### src/rtl/fnd_scan_pkg.sv
// Shared definitions for the FND scan decoder: active-low font constants,
// decoded code values, FSM state encoding and small digit-select helpers.
package fnd_scan_pkg;

  // Active-low 7-segment fonts {dp,g,f,e,d,c,b,a} with dp forced off (1)
  localparam logic [7:0] FONT_0     = 8'hC0;
  localparam logic [7:0] FONT_1     = 8'hF9;
  localparam logic [7:0] FONT_2     = 8'hA4;
  localparam logic [7:0] FONT_3     = 8'hB0;
  localparam logic [7:0] FONT_4     = 8'h99;
  localparam logic [7:0] FONT_5     = 8'h92;
  localparam logic [7:0] FONT_6     = 8'h82;
  localparam logic [7:0] FONT_7     = 8'hF8;
  localparam logic [7:0] FONT_8     = 8'h80;
  localparam logic [7:0] FONT_9     = 8'h90;
  localparam logic [7:0] FONT_BLANK = 8'hFF;

  // Decoded codes for a dark digit and an unrecognised pattern
  localparam logic [3:0] CODE_BLANK = 4'hF;
  localparam logic [3:0] CODE_ERR   = 4'hE;

  // Capture FSM states
  typedef enum logic [1:0] {
    ST_IDLE    = 2'd0,
    ST_SETTLE  = 2'd1,
    ST_CAPTURE = 2'd2,
    ST_HOLD    = 2'd3
  } fnd_state_e;

  // True when exactly one digit-select line is driven low
  function automatic logic comm_is_sel(input logic [3:0] comm);
    return ($countones(~comm) == 1);
  endfunction

  // Active-high slot mask for an active-low one-hot digit select
  function automatic logic [3:0] comm_to_mask(input logic [3:0] comm);
    return ~comm;
  endfunction

endpackage

### src/rtl/fnd_glyph_dec.sv
// Combinational 7-segment font decoder. The dp bit is ignored; the segment
// pattern maps to a digit code, CODE_BLANK for a dark digit or CODE_ERR
// (with o_err raised) for anything unrecognised.
module fnd_glyph_dec
  import fnd_scan_pkg::*;
(
  input  logic [7:0] i_font,
  output logic [3:0] o_code,
  output logic       o_err
);

  logic [7:0] w_seg;

  // Force dp off so the lookup only sees the seven segments
  assign w_seg = {1'b1, i_font[6:0]};

  // Map the segment pattern to its digit code
  always_comb begin
    o_code = CODE_ERR;
    o_err  = 1'b0;
    case (w_seg)
      FONT_0:     o_code = 4'd0;
      FONT_1:     o_code = 4'd1;
      FONT_2:     o_code = 4'd2;
      FONT_3:     o_code = 4'd3;
      FONT_4:     o_code = 4'd4;
      FONT_5:     o_code = 4'd5;
      FONT_6:     o_code = 4'd6;
      FONT_7:     o_code = 4'd7;
      FONT_8:     o_code = 4'd8;
      FONT_9:     o_code = 4'd9;
      FONT_BLANK: o_code = CODE_BLANK;
      default: begin
        o_code = CODE_ERR;
        o_err  = 1'b1;
      end
    endcase
  end

endmodule

### src/rtl/fnd_scan_decoder.sv
// FND scan decoder: watches a multiplexed 4-digit 7-segment drive
// (fnd_comm / fnd_font), samples each digit once its inputs have settled,
// and publishes a complete 4-digit frame once every position was seen.
// Optional macro FND_SCAN_STALL_EN adds a stall detector on fnd_comm.
//
// Output protocol: frame_valid is a single-cycle strobe with no ready;
// digit/dp change only on the cycle frame_valid is high and hold otherwise.
module fnd_scan_decoder
  import fnd_scan_pkg::*;
#(
  parameter int SETTLE_CYC = 4,
  parameter int STALL_CYC  = 1_000_000
) (
  input  logic        clk,
  input  logic        reset,
  input  logic [3:0]  fnd_comm,
  input  logic [7:0]  fnd_font,
  output logic [15:0] digit,
  output logic [3:0]  dp,
  output logic        frame_valid,
  output logic        glyph_err,
  output logic        comm_err,
  output logic        stall,
  output logic [1:0]  dbg_state
);

  localparam int              CW         = $clog2(SETTLE_CYC + 1) + 1;
  localparam logic [CW-1:0]   SETTLE_MAX = CW'(SETTLE_CYC);

  fnd_state_e    r_state;
  fnd_state_e    w_state_nxt;

  logic [3:0]    r_prev_comm;
  logic [7:0]    r_prev_font;
  logic [CW-1:0] r_stable;
  logic [CW-1:0] w_stable_now;

  logic          w_blank;
  logic          w_sel;
  logic          w_bad;
  logic          w_change;
  logic          w_settled;
  logic          w_latch;

  logic [3:0]    w_dec_code;
  logic          w_dec_err;

  logic [3:0]    r_cap_comm;
  logic [3:0]    r_cap_code;
  logic          r_cap_dp;
  logic          r_cap_err;

  logic [15:0]   r_shadow_code;
  logic [3:0]    r_shadow_dp;
  logic [3:0]    r_seen;

  logic [3:0]    w_slot_mask;
  logic [15:0]   w_merged_code;
  logic [3:0]    w_merged_dp;
  logic [3:0]    w_merged_seen;
  logic          w_done;

  logic [15:0]   r_digit;
  logic [3:0]    r_dp;
  logic          r_frame_valid;
  logic          r_glyph_err;
  logic          r_comm_err;

  fnd_glyph_dec u_glyph_dec (
    .i_font (fnd_font),
    .o_code (w_dec_code),
    .o_err  (w_dec_err)
  );

  // Classify the digit select and detect any input change since last cycle
  always_comb begin
    w_blank  = (fnd_comm == 4'hF);
    w_sel    = comm_is_sel(fnd_comm);
    w_bad    = !w_blank && !w_sel;
    w_change = (fnd_comm != r_prev_comm) || (fnd_font != r_prev_font);
  end

  // Count of consecutive cycles (including this one) with unchanged inputs
  always_comb begin
    w_stable_now = r_stable;
    if (w_change)
      w_stable_now = CW'(1);
    else if (r_stable < SETTLE_MAX)
      w_stable_now = r_stable + CW'(1);
    w_settled = w_sel && (w_stable_now >= SETTLE_MAX);
  end

  // Track previous inputs and the stability count; blank/invalid clears it
  always_ff @(posedge clk) begin
    if (reset) begin
      r_prev_comm <= 4'hF;
      r_prev_font <= 8'hFF;
      r_stable    <= '0;
    end else begin
      r_prev_comm <= fnd_comm;
      r_prev_font <= fnd_font;
      r_stable    <= w_sel ? w_stable_now : '0;
    end
  end

  // Next-state logic of the capture FSM
  always_comb begin
    w_state_nxt = r_state;
    w_latch     = 1'b0;
    case (r_state)
      ST_IDLE: begin
        if (w_sel)
          w_state_nxt = ST_SETTLE;
      end
      ST_SETTLE: begin
        if (!w_sel) begin
          w_state_nxt = ST_IDLE;
        end else if (w_settled) begin
          w_state_nxt = ST_CAPTURE;
          w_latch     = 1'b1;
        end
      end
      ST_CAPTURE: begin
        w_state_nxt = ST_HOLD;
      end
      ST_HOLD: begin
        if (!w_sel)
          w_state_nxt = ST_IDLE;
        else if (fnd_comm != r_cap_comm)
          w_state_nxt = ST_SETTLE;
      end
      default: w_state_nxt = ST_IDLE;
    endcase
  end

  // FSM state register
  always_ff @(posedge clk) begin
    if (reset)
      r_state <= ST_IDLE;
    else
      r_state <= w_state_nxt;
  end

  // Freeze the settled sample so CAPTURE is immune to inputs moving on
  always_ff @(posedge clk) begin
    if (reset) begin
      r_cap_comm <= 4'hF;
      r_cap_code <= CODE_BLANK;
      r_cap_dp   <= 1'b0;
      r_cap_err  <= 1'b0;
    end else if (w_latch) begin
      r_cap_comm <= fnd_comm;
      r_cap_code <= w_dec_code;
      r_cap_dp   <= ~fnd_font[7];
      r_cap_err  <= w_dec_err;
    end
  end

  // Shadow frame with the frozen sample merged into its slot
  always_comb begin
    w_slot_mask   = comm_to_mask(r_cap_comm);
    w_merged_code = r_shadow_code;
    w_merged_dp   = r_shadow_dp;
    for (int i = 0; i < 4; i++) begin
      if (w_slot_mask[i]) begin
        w_merged_code[i*4 +: 4] = r_cap_code;
        w_merged_dp[i]          = r_cap_dp;
      end
    end
    w_merged_seen = r_seen | w_slot_mask;
    w_done        = &w_merged_seen;
  end

  // Write the shadow slot in CAPTURE and publish when all four are seen
  always_ff @(posedge clk) begin
    if (reset) begin
      r_shadow_code <= '0;
      r_shadow_dp   <= '0;
      r_seen        <= '0;
      r_digit       <= 16'hFFFF;
      r_dp          <= 4'h0;
      r_frame_valid <= 1'b0;
    end else begin
      r_frame_valid <= 1'b0;
      if (r_state == ST_CAPTURE) begin
        r_shadow_code <= w_merged_code;
        r_shadow_dp   <= w_merged_dp;
        if (w_done) begin
          r_digit       <= w_merged_code;
          r_dp          <= w_merged_dp;
          r_frame_valid <= 1'b1;
          r_seen        <= '0;
        end else begin
          r_seen        <= w_merged_seen;
        end
      end
    end
  end

  // Sticky error flags, cleared only by reset
  always_ff @(posedge clk) begin
    if (reset) begin
      r_glyph_err <= 1'b0;
      r_comm_err  <= 1'b0;
    end else begin
      if (r_state == ST_CAPTURE && r_cap_err)
        r_glyph_err <= 1'b1;
      if (w_bad)
        r_comm_err <= 1'b1;
    end
  end

`ifdef FND_SCAN_STALL_EN
  localparam int            SW        = $clog2(STALL_CYC + 1);
  localparam logic [SW-1:0] STALL_MAX = SW'(STALL_CYC);

  logic [SW-1:0] r_stall_cnt;
  logic          r_stall;

  // Count cycles without a digit-select change; flag once the limit is hit
  always_ff @(posedge clk) begin
    if (reset) begin
      r_stall_cnt <= '0;
      r_stall     <= 1'b0;
    end else if (fnd_comm != r_prev_comm) begin
      r_stall_cnt <= '0;
      r_stall     <= 1'b0;
    end else begin
      if (r_stall_cnt != STALL_MAX)
        r_stall_cnt <= r_stall_cnt + SW'(1);
      if (r_stall_cnt >= STALL_MAX - SW'(1))
        r_stall <= 1'b1;
    end
  end

  assign stall = r_stall;
`else
  assign stall = 1'b0;
`endif

  assign digit       = r_digit;
  assign dp          = r_dp;
  assign frame_valid = r_frame_valid;
  assign glyph_err   = r_glyph_err;
  assign comm_err    = r_comm_err;
  assign dbg_state   = r_state;

endmodule

### config.mk
export PLATFORM = asap7
export DESIGN_NAME = fnd_scan_decoder
export DESIGN_NICKNAME = d
export VERILOG_FILES = /design/src/rtl/fnd_scan_pkg.sv /design/src/rtl/fnd_glyph_dec.sv /design/src/rtl/fnd_scan_decoder.sv
export SDC_FILE = /design/constraint.sdc
export NUM_CORES = 1
export LEC_CHECK = 0
export BUFFER_PORTS_ARGS = -buffer_cell BUFx2_ASAP7_75t_R
export CAP_MARGIN = 10
export CORE_UTILIZATION = 40
export CORNER = BC
export DETAILED_ROUTE_END_ITERATION = 16
export GPL_TIMING_DRIVEN = 0
export PLACE_DENSITY = 0.66
export SYNTH_ARGS = -nofsm -noshare
export SYNTH_HDL_FRONTEND = slang
export SYNTH_HIERARCHICAL = 1
export SYNTH_MINIMUM_KEEP_SIZE = 0
export SYNTH_SLANG_ARGS = --single-unit
### constraint.sdc
# times in ps, capacitances in fF
create_clock -name clk -period 375 [get_ports clk]
set_input_delay 18.75 -clock clk [delete_from_list [all_inputs] [get_ports clk]]
set_output_delay 18.75 -clock clk [all_outputs]
set_load 0.5 [all_outputs]
==> results of run 1 <==
state kept, by name, summed over array words and instances, names as in the netlist, 2 cells and up:
name / count
digit: 16
dbg_state: 2
r_cap_comm: 4
dp: 4
r_shadow_dp: 4
r_stable: 4
r_prev_font: 8
r_prev_comm: 4
r_seen: 4
r_shadow_code: 16
r_cap_code: 4
logic make-up (layout without fill, tap and decap cells):
| kind of cell | Yosys count | count (layout) |
|---|---|---|
| xor+xnor | 19 | 19 |
| fa+ha+maj | 1 | 1 |
| simple gates | 163 | 163 |
| buf+inv | 74 | 142 |
| other cells | 1 | 1 |
| compound gates | 82 | 82 |
| flops | 75 | 75 |
area by class of cell:
cell class	instances	area, um^2
fillers	673	72.2
well taps	86	2.51
multi-input cells	265	28.7
flip-flops and latches	75	21.9
tie cells	1	0.0437
inverters	44	1.98
repair buffers	53	3.86
clock buffers	13	1.94
plain buffers	30	2.81
clock inverters	2	0.146
worst max-delay path by stage:
stage | startpoint | end | cells after the start
2_1_floorplan | r_cap_comm[2]$_SDFFE_PP1P_ | dp[0]$_SDFFE_PP0P_ | 7
3_3_place_gp | r_cap_comm[2]$_SDFFE_PP1P_ | dp[2]$_SDFFE_PP0P_ | 7
3_5_place_dp | r_cap_comm[3]$_SDFFE_PP1P_ | dp[1]$_SDFFE_PP0P_ | 7
4_1_cts | r_cap_comm[3]$_SDFFE_PP1P_ | dp[0]$_SDFFE_PP0P_ | 7
5_1_grt | r_cap_comm[3]$_SDFFE_PP1P_ | dp[3]$_SDFFE_PP0P_ | 7
6_report | r_cap_comm[0]$_SDFFE_PP1P_ | dp[1]$_SDFFE_PP0P_ | 7
power breakdown:
part | internal (mW) | switching (mW)
clock network | 0.137 | 0.109
logic | 0.0276 | 0.0263
registers | 0.302 | 0.00213
total | 0.467 | 0.137
synthesized netlist by cell type (all sizes together):
master and count:
MAJ 1, AOI21 7, DFFHQN 75, XNOR2 18, OR2 16, OAI21 3
AOI211 16, OAI22 1, OA31 1, NOR3 3, AO32 3, TIELO 1
BUF 30, AND2 41, AND4 2, OR5 1, AO211 1, AO21 7
INV 44, OA211 28, XOR2 1, NAND2 39, NOR2 11, OR3 28
OR4 14, AO222 1, OA21 12, AO221 2, AND3 8
through the flow:
step / cells / hold WS [ps]
floorplan: 415 / 24.0
global placement: 536 / 35.0
detailed placement: 536 / 35.6
CTS: 569 / 2.26
global route: 569 / 1.25
finish: 569 / 4.09
worst max-delay path, stage by stage, from the launching register on:
cell and delay, ps:
DFFHQNx1 40, BUFx6f 18, INVx2 11, AO222x2 31, OR3x2 33, BUFx3 26, NAND2x1 10, OA211x2 20
routing by layer:
metal | part of all wire, % | global-route usage [%] | vias to the layer above
M1 | - | - | 1510
M2 | 42 | 13.7 | 1909
M3 | 49 | 12.8 | 128
M4 | 6.8 | 2.71 | 26
M5 | 2.3 | 1.88 | 0
M6 | 0 | 0 | 0
M7 | 0 | 0 | -
==> out/summary.txt, run 1 <==
Pre-antenna DRT Iters: 3
Setup TNS: 0 ps
Die area: 190 um^2
Endpoint, Worst Hold: r_prev_font[2]$_SDFF_PP1_
Vias per cell: 6.28
Count of boundary I/O pins: 40
Tot GR Track Use: 6.37%
RSZ-0062 raised after global routing: false
M4 wire length: 65 um
Post-cts resize count: 0
Least-Margin Pin Slew: 59.7 ps
Library cells used by synthesis: 40
Post-DP Area: 60.5 um^2
DRT Wirelength: 955 um
Worst R2R End: dp[1]$_SDFFE_PP0P_
Yosys top cell by area: DFFHQNx1
Syn Nets: 429
Final #Nets: 493
Most common cell after layout, fill and taps aside: DFFHQNx1
WP data arrival: 242 ps
Hold Crit Class: input pin to flop
Largest net degree at the start of global routing: 13
Hold buffers post-CTS: 18
Minimum clock period: 202 ps
Worst-skew pair later-pin latency: 47 ps
M3 Wirelength: 469 um
Die Ht: 13.8 um
Critical Path Source Type: flop
Starting DRT DRC Count: 50
Final Power: 605 uW
CP required: 415 ps
Max clock buf depth: 2
Seq/Total Area, Yosys: 39.5%
Avg Inst Size Synth: 0.134 um^2
Most frequent cells in the layout: 75 x DFFHQNx1, 70 x BUFx2, 41 x INVx1, 41 x AND2x2, 38 x NAND2x1
Post-CTS Setup Bufs: 0
Slew Limit Fails: 0
Port Buffers: 35
Hold Vio Cnt, Final: 0
CTS root buf: BUFx4
Max_cap viols: 0
Post-route ant nets: 0
Global-route wire length before repair: 1.58 mm
Clock Pin Slew Worst Setup and Hold Paths: 17 ps
Die Wd: 13.8 um
PD cells: 9460 mW/mm^2
Post-route cell area: 63.9 um^2
Core Rows: 43
P_leak: 43.4 nW
Fraction of the mapped netlist area in compound gates: 19.0%
Crit path max fanout: 10
Floorplan Core Area: 136 um^2
DR DRC count: 0
Largest family of logic cells by synthesized area: simple AND/OR/NAND/NOR gates
CTS buffer count: 9
Simple-Gate Fraction of Synth Area: 27.0%
Place WS: 170 ps
GPL Wtd Cong: 0.522
Ys Warns: 33
Reg2reg setup slack: 173 ps
Hold Startpoint: fnd_font[2]
Setup CP Type: flop to flop
DP HPWL: 726 um
Maximum VDD drop: 4.12 mV
Initial Util: 40.7%
Clk sink count: 75
Adder-cell share of the synthesized area: 0.237%
Flop and latch count out of synthesis: 75
Slew margin rel.: 81.3%
Layout cell share with drive strength beyond 1: 46.4%
CTS tree: done
Worst Hold Depth: 3
Wl on M2: 398 um
H-tree depth: 3
P&R area growth vs syn: 15.3%
Synth top area cells: DFFHQNx1 39%, AND2x2 6.5%, NAND2x1 6.0%, OA211x2 5.9%, AOI211x1 5.0%
Cell area after synthesis: 55.4 um^2
Synth Instances: 415
Final setup fails: 0
Max Freq: 4.96 GHz
Via count: 3573
Grt ovf: 0
Final Util: 47.0%
Yosys top cell area share: 39.5%
Final Skew: 2.92 ps
# diodes: 0
Avg WL per Cell: 1.68 um
Fin crit share: 53.8%
Crit. End Element: flop
Status: finished, final reports clean
Reg2Reg Depth: 7
R2R Path Start: r_cap_comm[0]$_SDFFE_PP1P_
Fraction of synthesized cell area in xor and xnor cells: 5.58%
Worst Setup Slack, final: 173 ps
Vias in the first global route: 3412
Note: power is estimated with default switching activity, not from simulation.
==> inputs of run 2 (changes only) <==
--- a/config.mk
+++ b/config.mk
@@ -5,6 +5,7 @@
 export SDC_FILE = /design/constraint.sdc
 export NUM_CORES = 1
 export LEC_CHECK = 0
+export ABC_AREA = 1
 export BUFFER_PORTS_ARGS = -buffer_cell BUFx2_ASAP7_75t_R
 export CAP_MARGIN = 10
 export CORE_UTILIZATION = 40
==> constraint.sdc (replaced) <==
# times in ps, capacitances in fF
create_clock -name clk -period 210 [get_ports clk]
set_input_delay 10.5 -clock clk [delete_from_list [all_inputs] [get_ports clk]]
set_output_delay 10.5 -clock clk [all_outputs]
set_load 0.5 [all_outputs]
==> out/summary.txt, run 2 <==
Status: finished, final reports clean
Max Freq: 4.99 GHz
Via count: 3658
Grt ovf: 0
PD cells: 17300 mW/mm^2
Least-Margin Pin Slew: 70.8 ps
H-tree depth: 3
Post-DP Area: 63.6 um^2
Fin crit share: 95.4%
WP data arrival: 236 ps
Most common cell after layout, fill and taps aside: BUFx2
Syn Nets: 454
Ys Warns: 33
Synth Instances: 440
Layout cell share with drive strength beyond 1: 38.3%
Vias per cell: 6.03
# diodes: 0
Wl on M2: 390 um
RSZ-0062 raised after global routing: false
Port Buffers: 37
Minimum clock period: 200 ps
Starting DRT DRC Count: 54
Top FF cell, synth: DFFHQNx1
Cell area after synthesis: 58.4 um^2
Max clock buf depth: 2
Yosys top cell by area: DFFHQNx1
Die Ht: 14.1 um
Hold Vio Cnt, Final: 0
Post-route ant nets: 0
CTS root buf: BUFx4
Yosys top cell area share: 37.5%
Most common cell in the netlist: DFFHQNx1
Die Wd: 14.1 um
GPL Wtd Cong: 0.522
Avg WL per Cell: 1.57 um
Clock Pin Slew Worst Setup and Hold Paths: 19 ps
Slew margin rel.: 77.9%
Largest net degree at the start of global routing: 14
Critical Path Source Type: flop
CP required: 246 ps
M4 wire length: 47 um
Die area: 198 um^2
P&R area growth vs syn: 16.0%
Flop and latch count out of synthesis: 75
Floorplan Core Area: 143 um^2
Max_cap viols: 0
DR DRC count: 0
Synth top area cells: DFFHQNx1 37%, NOR2x1 7.6%, AOI21x1 6.8%, AO21x1 6.3%, INVx1 4.0%
Worst-skew pair later-pin latency: 48 ps
Most frequent cells in the layout: 73 x BUFx2, 72 x DFFHQNx1, 53 x INVx1
Setup CP Type: flop to flop
Top cells by count, synth: 75 x DFFHQNx1, 54 x INVx1, 51 x NOR2x1
Clk sink count: 75
Hold Crit Class: input pin to flop
Slew Limit Fails: 0
Count of boundary I/O pins: 40
P_leak: 44.2 nW
CTS tree: done
DP HPWL: 733 um
Maximum VDD drop: 4.45 mV
Reg2reg setup slack: 10 ps
Global-route wire length before repair: 1.62 mm
Setup TNS: 0 ps
Initial Util: 40.8%
Final Skew: 3.38 ps
Crit. End Element: flop
Worst hold slack: 4.34 ps
Vias in the first global route: 3653
Final #Nets: 528
Pre-antenna DRT Iters: 2
M3 Wirelength: 471 um
CTS buffer count: 9
Tot GR Track Use: 6.42%
Async set or reset register ratio after synthesis: 0%
Crit path max fanout: 10
Seq/Total Area, Yosys: 37.5%
Final setup fails: 0
Library cells used by synthesis: 33
DRT Wirelength: 951 um
Core Rows: 44
Post-route cell area: 67.7 um^2
Avg Inst Size Synth: 0.133 um^2
[run 2: what timing repair did]
item,4_1_cts,5_1_grt
cloned,0,0
pin swaps,0,0
resized for setup,1,5
setup buffers,0,0
hold buffers,26,0
hold endpoints to repair,22,0
endpoints found under the setup margin,9,10
[run 2: report_power, final]
group | switching, mW | internal [mW]
combinational | 0.109 | 0.0854
clock | 0.205 | 0.221
sequential | 0.00435 | 0.545
[run 2: critical path, cell delays in order (launching register included)]
cell and delay (ps):
DFFHQNx1 40, XNOR2x2 27, NOR2x1 17, NAND3x1 17, NOR2x2 12, OAI21x1 12, NOR2x2 23, BUFx12f 21
AOI21x1 9, OAI21x1 7
[run 2: metrics by stage]
step / total power, mW / utilization, % / instances / setup WS [ps]
after CTS: 1.18 / 47.2 / 607 / 0.514
after detailed placement: 0.754 / 44.5 / 565 / -4.71
final: 1.17 / 47.3 / 607 / 9.70
after global placement: 0.753 / 44.5 / 565 / -2.22
after floorplan: 0.724 / - / 440 / 16.6
after global routing: 1.20 / 47.3 / 607 / 0.561
[run 2: final timing paths]
| check | start | end | cells past startpoint |
|---|---|---|---|
| worst min-delay path | fnd_font[5] | r_prev_font[5]$_SDFF_PP1_ | 4 |
| worst max-delay path | r_prev_comm[0]$_SDFF_PP1_ | r_cap_code[0]$_SDFFE_PP1P_ | 9 |
| worst min register to register | r_shadow_code[4]$_SDFFE_PP0P_ | r_shadow_code[4]$_SDFFE_PP0P_ | 1 |
| worst max register to register | r_prev_comm[0]$_SDFF_PP1_ | r_cap_code[0]$_SDFFE_PP1P_ | 9 |
[run 2: layout make-up]
| type | count | area [um^2] |
|---|---|---|
| plain buffers | 17 | 1.75 |
| clock buffers | 12 | 1.71 |
| clock inverters | 4 | 0.335 |
| fillers | 690 | 75.3 |
| inverters | 65 | 3.12 |
| multi-input cells | 282 | 31.7 |
| flip-flops and latches | 75 | 21.9 |
| well taps | 88 | 2.57 |
| tie cells | 1 | 0.0437 |
| repair buffers | 63 | 4.59 |
[run 2: logic make-up after synthesis]
kind of cell / count (synthesis) / synth area share (%)
other: 1 / 0.0749
XOR/XNOR: 20 / 5.49
flip-flops: 75 / 37.5
AO/OA/AOI/OAI: 124 / 23.7
AND/OR/NAND/NOR: 137 / 24.8
adder cells (fa/ha/maj): 1 / 0.225
buffers and inverters: 82 / 8.29
[run 2: routing by layer]
metal	track usage, %	vias to the layer above	part of all wire (%)
M5	2.85	0	4.3
M1	-	1557	-
M2	13.5	1951	41
M3	12.9	109	50
M6	0	0	0
M4	2.08	41	4.9
M7	0	-	0
